<file path="config.mk">
export PLATFORM = asap7
export DESIGN_NAME = scan_chain_ctrl_flat
export DESIGN_NICKNAME = d
export VERILOG_FILES = /design/src/rtl/scan_chain_ctrl_if.sv /design/src/rtl/scan_chain_ctrl.sv /design/src/flat_wrapper.sv
export SDC_FILE = /design/constraint.sdc
export NUM_CORES = 1
export LEC_CHECK = 0
export ABC_CLOCK_PERIOD_IN_PS = 255
export BUFFER_PORTS_ARGS = -buffer_cell BUFx2_ASAP7_75t_R
export CAP_MARGIN = 20
export CORE_ASPECT_RATIO = 0.75
export CORE_UTILIZATION = 45
export CORNER = TC
export CTS_CLUSTER_SIZE = 12
export DETAILED_ROUTE_END_ITERATION = 10
export PLACE_DENSITY = 0.66
export RECOVER_POWER = 25
export REMOVE_ABC_BUFFERS = 1
export SYNTH_ARGS = -nofsm -noshare
export SYNTH_HDL_FRONTEND = slang
export SYNTH_SLANG_ARGS = --single-unit
</file>
<file path="constraint.sdc">
# times in ps, capacitances in fF
create_clock -name clk -period 255 [get_ports clk]
set_input_delay 51 -clock clk [delete_from_list [all_inputs] [get_ports clk]]
set_output_delay 51 -clock clk [all_outputs]
set_load 1 [all_outputs]
</file>
<file path="src/rtl/scan_chain_ctrl_if.sv">
// Host/chain bundle for scan_chain_ctrl. The slave modport is the controller side.
// SCAN_COMPARE_EN adds expected_in/fail for on-chip response comparison.
`timescale 1ns/1ps
interface scan_chain_ctrl_if #(
  parameter int unsigned CHAIN_LEN = 8
);
  logic                 start;
  logic [CHAIN_LEN-1:0] pattern_in;
  logic                 scan_so;
  logic                 scan_en;
  logic                 scan_si;
  logic                 busy;
  logic                 done;
  logic [CHAIN_LEN-1:0] response;
`ifdef SCAN_COMPARE_EN
  logic [CHAIN_LEN-1:0] expected_in;
  logic                 fail;

  modport slave  (input  start, pattern_in, scan_so, expected_in,
                  output scan_en, scan_si, busy, done, response, fail);
  modport master (output start, pattern_in, scan_so, expected_in,
                  input  scan_en, scan_si, busy, done, response, fail);
`else
  modport slave  (input  start, pattern_in, scan_so,
                  output scan_en, scan_si, busy, done, response);
  modport master (output start, pattern_in, scan_so,
                  input  scan_en, scan_si, busy, done, response);
`endif
endinterface

</file>
<file path="src/rtl/scan_chain_ctrl.sv">
// Scan-chain sequencer: shift pattern in, one capture cycle, shift response out.
// Optional macro SCAN_COMPARE_EN adds a registered response-vs-expected fail flag.
`timescale 1ns/1ps
module scan_chain_ctrl #(
  parameter  int unsigned CHAIN_LEN = 8,
  localparam int unsigned CNT_W     = $clog2(CHAIN_LEN + 1)
) (
  input logic              clk,
  input logic              rst,
  scan_chain_ctrl_if.slave bus
);
  typedef enum logic [2:0] {IDLE, SHIFT_IN, CAPTURE, SHIFT_OUT, DONE} state_t;

  localparam logic [CNT_W-1:0] LAST = CNT_W'(CHAIN_LEN - 1);

  state_t               state;
  logic [CNT_W-1:0]     cnt;
  logic [CHAIN_LEN-1:0] pat_sr;
  logic [CHAIN_LEN-1:0] resp_sr;
  logic [CHAIN_LEN-1:0] resp_shift;
  logic [CHAIN_LEN-1:0] response;
  logic                 scan_en;
  logic                 scan_si;
  logic                 busy;
  logic                 done;
`ifdef SCAN_COMPARE_EN
  logic [CHAIN_LEN-1:0] exp_lat;
  logic                 fail;
  assign bus.fail = fail;
`endif

  // Includes the sample taken on the current edge, so response sees all CHAIN_LEN bits.
  assign resp_shift   = {resp_sr[CHAIN_LEN-2:0], bus.scan_so};
  assign bus.scan_en  = scan_en;
  assign bus.scan_si  = scan_si;
  assign bus.busy     = busy;
  assign bus.done     = done;
  assign bus.response = response;

  always_ff @(posedge clk or negedge rst) begin
    if (!rst) begin
      state    <= IDLE;
      cnt      <= '0;
      pat_sr   <= '0;
      resp_sr  <= '0;
      response <= '0;
      scan_en  <= 1'b0;
      scan_si  <= 1'b0;
      busy     <= 1'b0;
      done     <= 1'b0;
`ifdef SCAN_COMPARE_EN
      exp_lat  <= '0;
      fail     <= 1'b0;
`endif
    end else begin
      case (state)
        IDLE: begin
          if (bus.start) begin
            state   <= SHIFT_IN;
            cnt     <= '0;
            // MSB is presented right away; the shifted copy feeds later edges.
            scan_si <= bus.pattern_in[CHAIN_LEN-1];
            pat_sr  <= bus.pattern_in << 1;
            scan_en <= 1'b1;
            busy    <= 1'b1;
`ifdef SCAN_COMPARE_EN
            exp_lat <= bus.expected_in;
`endif
          end
        end
        SHIFT_IN: begin
          if (cnt == LAST) begin
            state   <= CAPTURE;
            cnt     <= '0;
            scan_en <= 1'b0;
            scan_si <= 1'b0;
          end else begin
            cnt     <= cnt + 1'b1;
            scan_si <= pat_sr[CHAIN_LEN-1];
            pat_sr  <= pat_sr << 1;
          end
        end
        CAPTURE: begin
          state   <= SHIFT_OUT;
          cnt     <= '0;
          scan_en <= 1'b1;
        end
        SHIFT_OUT: begin
          resp_sr <= resp_shift;
          if (cnt == LAST) begin
            state    <= DONE;
            cnt      <= '0;
            scan_en  <= 1'b0;
            done     <= 1'b1;
            response <= resp_shift;
`ifdef SCAN_COMPARE_EN
            fail     <= |(resp_shift ^ exp_lat);
`endif
          end else begin
            cnt <= cnt + 1'b1;
          end
        end
        DONE: begin
          state <= IDLE;
          done  <= 1'b0;
          busy  <= 1'b0;
        end
        default: state <= IDLE;
      endcase
    end
  end
endmodule

</file>
<file path="src/flat_wrapper.sv">
// flat-port wrapper written by rule: the top's interface ports become plain ports
module scan_chain_ctrl_flat 
#(
  parameter  int unsigned CHAIN_LEN = 8,
  localparam int unsigned CNT_W     = $clog2(CHAIN_LEN + 1)
)
  (clk, rst, bus_start, bus_pattern_in, bus_scan_so, bus_scan_en, bus_scan_si, bus_busy, bus_done, bus_response);
  scan_chain_ctrl_if #(.CHAIN_LEN(CHAIN_LEN)) bus_i ();
  input logic clk;
  input logic rst;
  input wire logic [$bits(bus_i.start)-1:0] bus_start;
  input wire logic [$bits(bus_i.pattern_in)-1:0] bus_pattern_in;
  input wire logic [$bits(bus_i.scan_so)-1:0] bus_scan_so;
  output wire logic [$bits(bus_i.scan_en)-1:0] bus_scan_en;
  output wire logic [$bits(bus_i.scan_si)-1:0] bus_scan_si;
  output wire logic [$bits(bus_i.busy)-1:0] bus_busy;
  output wire logic [$bits(bus_i.done)-1:0] bus_done;
  output wire logic [$bits(bus_i.response)-1:0] bus_response;
  assign bus_i.start = bus_start;
  assign bus_i.pattern_in = bus_pattern_in;
  assign bus_i.scan_so = bus_scan_so;
  assign bus_scan_en = bus_i.scan_en;
  assign bus_scan_si = bus_i.scan_si;
  assign bus_busy = bus_i.busy;
  assign bus_done = bus_i.done;
  assign bus_response = bus_i.response;
  scan_chain_ctrl #(.CHAIN_LEN(CHAIN_LEN)) u_core (.clk(clk), .rst(rst), .bus(bus_i));
endmodule
</file>
-- Word level (Yosys, flattened, before mapping)
Cells that the tools add are included.
- register bits after elaboration: 34
- input bits: 12
- output and inout port bits: 12
- logic and storage cells: 53
- $add $sub $neg: 1
- equal/unequal tests: 10
- mux-type cells: 19
- reductions and logical operators: 14
- operator list (kind ; count):
    $mux W8 ; 2
    $pmux W8 S2 ; 1
    $pmux W3 S4 ; 1
    $pmux W4 S3 ; 1
    $reduce_and A2 Y1 ; 5
    $mux W3 ; 3
    $reduce_and A3 Y1 ; 3
    $mux W4 ; 2
    $eq A3 B2 Y1 const B ; 2
    $ne A2 B1 Y1 const B ; 3
    $pmux W1 S2 ; 3
    $reduce_bool A2 Y1 ; 3
    $mux W1 ; 5
    $add A4 B1 Y4 const B ; 1
    $eq A4 B3 Y1 const B ; 1
    $ne A2 B2 Y1 const B ; 2
    $eq A3 B1 Y1 const B ; 1
    $eq A3 B3 Y1 const B ; 1
    $logic_not A3 Y1 ; 1
    $pmux W1 S3 ; 1
    $reduce_bool A3 Y1 ; 1
    $reduce_or A2 Y1 ; 1

-- Logic depth before layout (Yosys ltp)
Gate-level depths: netlist of run 1.
- word-level depth: 4
- mapped depth: 6
- mapped depth without buffers: 4

-- Worst setup path before layout of run 1
OpenSTA, ideal clock, no wires.
- path kind: register -> register
- start: register u_core.state[2]
- end: register u_core.pat_sr[2]
- library setup time: 28.4 ps
- arrival: 204.5 ps
- data required time: 226.6 ps
- slack: 22.1 ps
- stages on the path, launching flop included: 7
- buffers on the path: 2
- clock period less this slack: 232.9 ps
- cell sequence: DFFASRHQNx1 > INVx4 > OR3x1 > BUFx6f > OA21x2 > BUFx6f > AOI221x1
- word-level cells in the longest chain between the ends: 3
- elaborated cells between the ends (all ways): 7
- those cells by class: eq/ne: 3; mux: 1; reduce/logical: 3
- RTL lines (what ; RTL line ; RTL):
    start, declared ; scan_chain_ctrl.sv:16 ; state_t state;
    start signal, assigned ; scan_chain_ctrl.sv:42 ; state <= IDLE;
    start signal, assigned ; scan_chain_ctrl.sv:59 ; state <= SHIFT_IN;
    start signal, assigned ; scan_chain_ctrl.sv:73 ; state <= CAPTURE;
    $eq A3 B1 Y1 or $logic_not A3 Y1 (tied branches) ; scan_chain_ctrl.sv:56 ; case (state)
    $ne A2 B2 Y1 (no source line) or $reduce_bool A2 Y1 (tied branches) ; -- ;
    $reduce_and A3 Y1 (no source line) ; -- ;
    end signal, assigned ; scan_chain_ctrl.sv:63 ; pat_sr <= bus.pattern_in << 1;
    end signal, assigned ; scan_chain_ctrl.sv:80 ; pat_sr <= pat_sr << 1;
    end, declared ; scan_chain_ctrl.sv:18 ; logic [CHAIN_LEN-1:0] pat_sr;
Several ways; a longest one is shown, not always the timed one.
A chain may end at the register's enable or synchronous reset.

-- Worst setup path after layout of run 1
- start: register u_core.state[2]
- end: register u_core.pat_sr[5]
The elaborated chain is that of the path after synthesis.

==> reports/qor.txt, run 1 <==
CP delay by family, top - simple AND/OR/NAND/NOR gates
Leak - 17.9 nW
CTS Root Cell - BUFx2
CP max stage delay - 92 ps
Sw frac - 39.0%
CP endpoint kind - flop
Hold WC Path Type - input pin to flop
Clock power frac - 11.2%
Fmax - 4270 MHz
VDD IR max - 7.84 mV
I/O pin count - 24
GRT overflow - 0
Max Fanout on Critical Path - 7
Mean number of vias per cell - 6.10
Worst path slowest cell - DFFASRHQNx1
Initial drt markers - 29
Antenna Cells - 0
CTS tree - done
DR WL/cell - 1.56 um
Clock Path Buffers - 2
Worst-Skew Late Latency - 49 ps
Cell area power density - 26500 nW/um^2
Clock tree sinks - 33
Post-synth top area cell - DFFASRHQNx1
Synth unique cells - 24
CTS buffer count - 5
CP cell instances - AND2x2, NAND2x1, NOR2x1, AOI221x1
H-tree depth - 2
I/O Buffers - 23
Critical path data arrival time - 265 ps
Die Ht - 8.26 um
Synth Area per Inst - 0.161 sq um
FF-to-FF setup slack - 21 ps
Total iterations of the first detailed-routing run - 3
Crit Path Class - flop to flop
Core Footprint - 49.4 sq um
Layout cell share with drive strength beyond 1 - 29.3%
DRC - 0
GPL Wtd Cong - 0.528
Placed Area - 27.7 sq um
Comb pwr share - 46.2%
Mapped Area - 23.5 sq um
Pre-CTS WS - 24.4 ps
All-Layer GR Usage - 6.08%
RSZ-0062 raised after global routing - false
Synth area leaders - DFFASRHQNx1 (53%), AOI21x1 (7.4%), AOI221x1 (5.2%), OA21x2 (4.3%), INVx1 (3.7%)
Outcome - finished, final reports clean
Max-slew violation count - 0
Sequential Power Share - 42.7%
CTS resizes - 0
Final #Nets - 220
Final setup margin - 20.6 ps
Die W - 10.4 um
Max Cap Violations - 0
# Post-CTS Setup Buffers - 0
Largest net degree at the start of global routing - 34
Share of the synthesized area in the top cell type - 53.2%
Cts hold-fix bufs - 0
Nature of the critical path startpoint - flop
Final hold viol count - 0
Shortest period the worst path allows - 234 ps
Worst-Margin Slew - 141 ps
Placed instance count - 245
Commonest cells after routing, fill and taps aside - DFFASRHQNx1 (33), TIEHIx1 (33), BUFx2 (29)
Critical Path RT - 285 ps
Sequential area share after synthesis - 53.2%
Internal power - 0.458 mW
Hold slack - 19.9 ps
Fin area - 28.3 sq um
Post-route antenna net violation count - 0
Max-slew headroom - 55.9%
Buffer and inverter count on the worst path - 0
Clock skew - 3.74 ps
Drt total wl - 393 um
Vias in the first global route - 1474
Via Count - 1537
Final Cycle Share - 91.9%
Initial Util - 47.6%
Final setup vio count - 0
Non-Filler Instances - 252
Syn. warnings - 1
Switching power of the nets - 0.293 mW
First-pass GRT wire length - 666 um
Cell count after synthesis - 146
Area Overhead vs Synth - 20.4%
Die area - 85.5 sq um
Post-DP HPWL - 295 um
Core Rows - 22
Clock slew at reported path FFs - 29 ps
Synthesized flop and latch total - 33
-- final timing paths --
| check | end | from | cells after the start |
|---|---|---|---|
| max | u_core.pat_sr[5] | u_core.state[2] | 4 |
| min | u_core.pat_sr[6] | bus_pattern_in[5] | 3 |
| max reg2reg | u_core.pat_sr[5] | u_core.state[2] | 4 |
| min reg2reg | u_core.bus.response[5] | u_core.bus.response[5] | 1 |
| max in group asynchronous | u_core.bus.busy | rst | 1 |
| min in group asynchronous | u_core.bus.response[1] | rst | 1 |
-- stage by stage --
step | setup TNS [ps] | power (mW) | util [%]
after global placement | 0 | 0.666 | 56.1
after global routing | 0 | 0.780 | 57.4
after floorplan | -3.25 | 0.582 | -
after CTS | 0 | 0.754 | 57.4
final | 0 | 0.750 | 57.4
after detailed placement | 0 | 0.672 | 56.1
-- cells by family (layout without fill, tap and decap cells) --
kind of cell	after synthesis	after routing	share of synthesized area [%]
AO/OA/AOI/OAI	43	43	22.4
AND/OR/NAND/NOR	41	41	16.9
flip-flops	33	33	53.2
buffers and inverters	28	58	7.31
other	1	33	0.186
-- Yosys cell counts --
cell type / instances
OR4x1: 2
OA222x2: 1
INVx4: 1
AO21x1: 8
AND2x2: 8
BUFx2: 1
INVx3: 1
TIEHIx1: 1
AND4x1: 1
AOI21x1: 15
DFFASRHQNx1: 33
AND3x4: 2
OAI22x1: 2
OA21x2: 10
BUFx6f: 3
OR3x1: 5
NOR2x1: 9
BUFx3: 2
OAI21x1: 1
NAND2x1: 3
AND3x1: 9
AOI221x1: 6
INVx1: 20
NAND2x2: 2
-- layout make-up --
class / instances / area [sq um]
inverters: 22 / 1.04
well taps: 44 / 1.28
multi-input cells: 84 / 9.26
flip-flops and latches: 33 / 12.5
clock buffers: 7 / 0.612
tie cells: 33 / 1.44
repair buffers: 29 / 2.20
fillers: 276 / 21.1
-- worst register-to-register path, stage by stage (launching register included) --
cell	delay [ps]
DFFASRHQNx1	92
AND2x2	41
NAND2x1	22
NOR2x1	35
AOI221x1	24
-- state kept, by name, summed over array words and instances, names as in the netlist --
signal and flops:
u_core.state 3, u_core.resp_sr 7, u_core.bus.scan_si 1, u_core.bus.response 8
u_core.cnt 4, u_core.pat_sr 7, u_core.bus.busy 1, u_core.bus.scan_en 1
u_core.bus.done 1
-- power groups by stage --
| stage | sequential [mW] | combinational, mW | clock (mW) |
|---|---|---|---|
| after global routing | 0.325 | 0.365 | 0.0900 |
| after global placement | 0.323 | 0.342 | 0 |
| after detailed placement | 0.326 | 0.347 | 0 |
| final | 0.320 | 0.347 | 0.0838 |
| after floorplan | 0.327 | 0.255 | 0 |
| after CTS | 0.320 | 0.348 | 0.0853 |
-- layer usage --
layer / up-vias / track usage (%) / part of all wire (%) / wire length, um
M6: 0 / 0 / 0 / 0
M3: 88 / 10.8 / 45 / 175
M7: - / 0 / 0 / 0
M4: 17 / 2.99 / 9.7 / 38
M5: 0 / 2.52 / 4.1 / 16
M2: 852 / 13.7 / 41 / 162
M1: 580 / - / - / -
Note: power is estimated with default switching activity, not from simulation.
==> run 2: changes to the inputs <==
--- a/config.mk
+++ b/config.mk
@@ -13,9 +13,10 @@
 export CORNER = TC
 export CTS_CLUSTER_SIZE = 12
 export DETAILED_ROUTE_END_ITERATION = 10
-export PLACE_DENSITY = 0.66
+export PLACE_DENSITY = 0.7
 export RECOVER_POWER = 25
 export REMOVE_ABC_BUFFERS = 1
+export SLEW_MARGIN = 20
 export SYNTH_ARGS = -nofsm -noshare
 export SYNTH_HDL_FRONTEND = slang
 export SYNTH_SLANG_ARGS = --single-unit
==> reports/qor.txt, run 2 (synthesis gave the netlist of run 1 again) <==
Max Fanout on Critical Path - 8 (+1)
RSZ-0062 raised after global routing - false
I/O Buffers - 23 (unchanged)
Worst-Skew Late Latency - 51 ps (about the same)
Clock tree sinks - 33 (unchanged)
Clock slew at reported path FFs - 30 ps (+2 ps)
M3 wire length - 169 um (-3.4%)
VDD IR max - 8.00 mV (+2.0%)
Tot Pwr - 0.740 mW (-1.4%)
Nature of the critical path startpoint - flop
Crit. Startpoint - u_core.state[2]
Outcome - finished, final reports clean
Wire length on M2 - 154 um (-4.9%)
Post-DP HPWL - 289 um (-2.1%)
DR WL/cell - 1.51 um (-3.3%)
Initial drt markers - 23 (-21%)
Commonest cells after routing, fill and taps aside - DFFASRHQNx1 (33), TIEHIx1 (33), BUFx2 (29)
CTS resizes - 0 (unchanged)
Placed Area - 27.6 sq um (-0.63%)
All-Layer GR Usage - 5.79% (-0.29 points)
Mean number of vias per cell - 6.03 (-1.2%)
M4 Routed Length - 31 um (-18%)
Hold slack - 18.2 ps (-1.70 ps)
Fmax - 4260 MHz (-0.19%)
FF-to-FF setup slack - 20 ps (about the same)
Leak - 17.7 nW (-1.2%)
Critical Path RT - 288 ps (+3 ps)
Crit path to - u_core.resp_sr[0]
Worst-Margin Slew - 143 ps (+1.90 ps)
First-pass GRT wire length - 630 um (-5.4%)
Post-route antenna net violation count - 0 (unchanged)
Fin area - 28.2 sq um (-0.62%)
Final Util - 57.0% (-0.35 points)
Vias in the first global route - 1394 (-5.4%)
H-tree depth - 2 (unchanged)
Max-slew violation count - 0 (unchanged)
CP endpoint kind - flop
Cell area power density - 26300 nW/um^2 (-0.80%)
Layout cell share with drive strength beyond 1 - 28.6% (-0.69 points)
Largest register FFs - 8 (unchanged)
Reg2reg end - u_core.resp_sr[0]
Reg2Reg Depth - 4 (unchanged)
CTS Root Cell - BUFx2
GRT overflow - 0 (unchanged)
Most flops, register - u_core.bus.response
CTS tree - done
Clock skew - 4.54 ps (+0.792 ps)
Die area - 85.5 sq um (unchanged)
Area Overhead vs Synth - 19.7%
CTS buffer count - 5 (unchanged)
# Post-CTS Setup Buffers - 0 (unchanged)
Worst r2r src - u_core.state[2]
Max Cap Violations - 0 (unchanged)
Drt total wl - 377 um (-4.1%)
GPL Wtd Cong - 0.522 (-1.2%)
Non-Filler Instances - 250 (-0.79%)
Largest net degree at the start of global routing - 34 (unchanged)
Setup TNS - 0 ps (unchanged)
Final setup vio count - 0 (unchanged)
Shortest period the worst path allows - 235 ps (+0.444 ps)
Final #Nets - 218 (-0.91%)
Pre-CTS WS - 24.3 ps (-0.00980 ps)
Top flop regs - u_core.bus.response x8, u_core.pat_sr x7, u_core.resp_sr x7
Core Rows - 22 (unchanged)
Total iterations of the first detailed-routing run - 3 (unchanged)
Placed instance count - 243 (-0.82%)
Cts hold-fix bufs - 0 (unchanged)
Clock Path Buffers - 2 (unchanged)
Final hold viol count - 0 (unchanged)
Crit Path Class - flop to flop
Initial Util - 47.6% (unchanged)
Critical path data arrival time - 268 ps (+3 ps)
Die Ht - 8.26 um (unchanged)
Max-slew headroom - 55.3% (-0.59 points)
Die W - 10.4 um (unchanged)
Final Cycle Share - 92.1% (+0.17 points)
Hold WC Path Type - input pin to flop
Via Count - 1507 (-2.0%)
Final setup margin - 20.2 ps (-0.444 ps)
I/O pin count - 24 (unchanged)
Antenna Cells - 0 (unchanged)
DRC - 0 (unchanged)
Top Layer Used - M5
Core Footprint - 49.4 sq um (unchanged)
[run 2: cell types whose count changed in the layout (fill, tap and decap cells not counted), sizes merged]
| cell | delta |
|---|---|
| BUF | -2 |
[run 2: worst min path at each step]
stage / startpoint / end / depth (start not counted)
5_1_grt: bus_pattern_in[3] / u_core.pat_sr[4] / 3
2_1_floorplan: rst / u_core.bus.busy / 0
3_3_place_gp: u_core.resp_sr[6] / u_core.resp_sr[6] / 1
6_report: bus_pattern_in[6] / u_core.pat_sr[7] / 3
4_1_cts: bus_pattern_in[3] / u_core.pat_sr[4] / 3
3_5_place_dp: u_core.bus.response[3] / u_core.bus.response[3] / 1
[run 2: cell type report]
type                    count  area, sq um
inverters                  22         1.04
tie cells                  33         1.44
repair buffers             27         2.03
multi-input cells          84         9.26
fillers                   241         21.2
flip-flops and latches     33         12.5
well taps                  44         1.28
clock buffers               7        0.612
[run 2: layer usage]
layer	GRT usage, %	vias to the layer above
M1	-	576
M2	13.6	820
M3	9.80	88
M4	2.38	23
M5	2.88	0
M6	0	0
M7	0	-
[run 2: worst max-delay path: stages (launching register included)]
cell	delay, ps
DFFASRHQNx1	91
INVx4	20
OR3x1	58
NAND2x1	21
OA21x2	24
[run 2: report_power, final]
group / switching (mW) / total [mW] / internal [mW] / leakage [nW]
clock: 0.0482 / 0.0851 / 0.0369 / 0.648
combinational: 0.176 / 0.334 / 0.158 / 11.0
sequential: 0.0642 / 0.321 / 0.256 / 6.03
total: 0.289 / 0.740 / 0.451 / 17.7
==> run 3: changes to the inputs <==
--- a/config.mk
+++ b/config.mk
@@ -5,7 +5,7 @@
 export SDC_FILE = /design/constraint.sdc
 export NUM_CORES = 1
 export LEC_CHECK = 0
-export ABC_CLOCK_PERIOD_IN_PS = 255
+export ABC_CLOCK_PERIOD_IN_PS = 288
 export BUFFER_PORTS_ARGS = -buffer_cell BUFx2_ASAP7_75t_R
 export CAP_MARGIN = 20
 export CORE_ASPECT_RATIO = 0.75
@@ -13,7 +13,7 @@
 export CORNER = TC
 export CTS_CLUSTER_SIZE = 12
 export DETAILED_ROUTE_END_ITERATION = 10
-export PLACE_DENSITY = 0.7
+export PLACE_DENSITY = 0.66
 export RECOVER_POWER = 25
 export REMOVE_ABC_BUFFERS = 1
 export SLEW_MARGIN = 20
==> constraint.sdc (replaced) <==
# times in ps, capacitances in fF
create_clock -name clk -period 288 [get_ports clk]
set_input_delay 57.6 -clock clk [delete_from_list [all_inputs] [get_ports clk]]
set_output_delay 57.6 -clock clk [all_outputs]
set_load 1 [all_outputs]
==> reports/qor.txt, run 3 (synthesis gave the netlist of run 1 again) <==
Clock tree sinks - 33 (unchanged)
Wire length on M2 - 156 um (+1.3%)
Hold EP - u_core.pat_sr[6]
Max Fanout on Critical Path - 15 (+7)
DRC - 0 (unchanged)
Max Cap Violations - 0 (unchanged)
Worst-Margin Slew - 144 ps (+0.731 ps)
Die area - 85.5 sq um (unchanged)
CTS tree - done
Reg2Reg Depth - 4 (unchanged)
Top flop regs - u_core.bus.response x8, u_core.pat_sr x7, u_core.resp_sr x7
M4 Routed Length - 35 um (+13%)
Post-route antenna net violation count - 0 (unchanged)
Max-slew headroom - 55.0% (-0.23 points)
M3 wire length - 164 um (-3.0%)
Largest net degree at the start of global routing - 34 (unchanged)
Drt total wl - 371 um (-1.6%)
CTS buffer count - 5 (unchanged)
Hold WC Path Type - input pin to flop
Placed Area - 27.4 sq um (-0.64%)
Internal power - 0.394 mW (-13%)
Crit Path Class - flop to flop
FF-to-FF setup slack - 46 ps (+26 ps)
Cts hold-fix bufs - 0 (unchanged)
CP cell instances - NOR2x1, AND3x4, NOR2x1, AOI221x1
Worst r2r src - u_core.cnt[1]
CP delay by family, top - simple AND/OR/NAND/NOR gates
Worst Hold Launch - bus_pattern_in[5]
All-Layer GR Usage - 5.87% (+0.088 points)
Most frequent cell on the critical path - NOR2x1
Critical Path RT - 319 ps (+31 ps)
Antenna Cells - 0 (unchanged)
Sequential Power Share - 44.4% (+1.1 points)
Clock Path Buffers - 2 (unchanged)
Reg2reg end - u_core.pat_sr[4]
RSZ-0062 raised after global routing - false
Core Rows - 22 (unchanged)
Sw frac - 39.3% (+0.27 points)
Critical path data arrival time - 273 ps (+5 ps)
Mean number of vias per cell - 6.13 (+1.6%)
Final hold viol count - 0 (unchanged)
Clock slew at reported path FFs - 29 ps (about the same)
Initial drt markers - 40 (+74%)
Hold depth - 3 (unchanged)
Final Cycle Share - 84.1% (-8.0 points)
Max-slew violation count - 0 (unchanged)
I/O Buffers - 23 (unchanged)
Shortest period the worst path allows - 242 ps (+7.27 ps)
Comb pwr share - 44.0% (-1.2 points)
I/O pin count - 24 (unchanged)
Setup TNS - 0 ps (unchanged)
Post-DP HPWL - 275 um (-5.1%)
Tot Pwr - 0.650 mW (-12%)
Initial Util - 47.6% (unchanged)
GRT overflow - 0 (unchanged)
CP endpoint kind - flop
Vias in the first global route - 1423 (+2.1%)
Outcome - finished, final reports clean
Fin area - 28.0 sq um (-0.62%)
Core Footprint - 49.4 sq um (unchanged)
Clock skew - 4.43 ps (-0.104 ps)
Final setup vio count - 0 (unchanged)
Total iterations of the first detailed-routing run - 3 (unchanged)
VDD IR max - 7.48 mV (-6.5%)
Clock power frac - 11.5% (about the same)
Worst-Skew Late Latency - 50 ps (about the same)
Commonest cells after routing, fill and taps aside - DFFASRHQNx1 (33), TIEHIx1 (33), BUFx2 (29)
Nature of the critical path startpoint - flop
First-pass GRT wire length - 650 um (+3.2%)
Area Overhead vs Synth - 19.0%
Final #Nets - 216 (-0.92%)
Buffer and inverter count on the worst path - 0 (-1)
CTS Root Cell - BUFx2
Die Ht - 8.26 um (unchanged)
Cell area power density - 23200 nW/um^2 (-12%)
H-tree depth - 2 (unchanged)
Worst path slowest cell - DFFASRHQNx1
CTS resizes - 0 (unchanged)
Via Count - 1519 (+0.80%)
Most flops, register - u_core.bus.response
# Post-CTS Setup Buffers - 0 (unchanged)
Switching power of the nets - 0.255 mW (-12%)
Layout cell share with drive strength beyond 1 - 27.9% (-0.70 points)
DR WL/cell - 1.50 um (-0.80%)
CP max stage delay - 84 ps (-7 ps)
Die W - 10.4 um (unchanged)
Largest register FFs - 8 (unchanged)
Fmax - 4130 MHz (-3.0%)
GPL Wtd Cong - 0.515 (-1.4%)
Leak - 17.5 nW (-1.2%)
## run 3: changes by cell type in the layout (fill, tap and decap cells not counted)
cell,change
BUFx3,-2
## run 3: layout make-up
| class | instances | area [sq um] |
|---|---|---|
| sequential | 33 | 12.5 |
| inverter | 22 | 1.04 |
| multi-input combinational | 84 | 9.26 |
| clock buffer | 7 | 0.612 |
| tap | 44 | 1.28 |
| timing repair buffer | 25 | 1.85 |
| tie | 33 | 1.44 |
| fill | 266 | 21.4 |
## run 3: power by group through the flow
stage               combinational, mW  clock, mW  sequential [mW]
detailed placement              0.287          0            0.293
floorplan                       0.226          0            0.289
global placement                0.284          0            0.291
global route                    0.303     0.0801            0.293
CTS                             0.288     0.0757            0.289
finish                          0.286     0.0748            0.289
## run 3: worst min-delay path, delay by kind of cell
kind / cells / cell delay, ps
and+or+nand+nor: 1 / 10
AOI/OAI and AO/OA: 1 / 10
buffers and inverters: 1 / 15
## run 3: worst max-delay path by stage
| stage | startpoint | end | cells past startpoint |
|---|---|---|---|
| 6_report | u_core.cnt[1] | u_core.pat_sr[4] | 4 |
| 5_1_grt | u_core.cnt[1] | u_core.pat_sr[7] | 4 |
| 4_1_cts | u_core.cnt[0] | u_core.bus.response[0] | 4 |
| 3_5_place_dp | u_core.cnt[1] | u_core.pat_sr[7] | 4 |
| 3_3_place_gp | u_core.cnt[1] | u_core.pat_sr[4] | 4 |
| 2_1_floorplan | u_core.state[0] | u_core.pat_sr[2] | 4 |
## run 3: stage by stage
step                utilization, %  setup slack [ps]  hold slack [ps]  std cells
floorplan                        -              32.5             36.4        172
global placement              55.4              54.1             56.8        241
detailed placement            55.4              50.0             58.0        241
CTS                           56.7              47.5             24.6        248
global route                  56.7              37.1             22.9        248
finish                        56.7              45.9             25.1        248
## run 3: routing by layer
layer	share of wire [%]	up-vias	global-route usage, %
M1	-	572	-
M7	0	-	0
M5	3.8	0	2.27
M4	9.4	17	2.85
M3	44	78	10.2
M2	42	852	13.8
M6	0	0	0
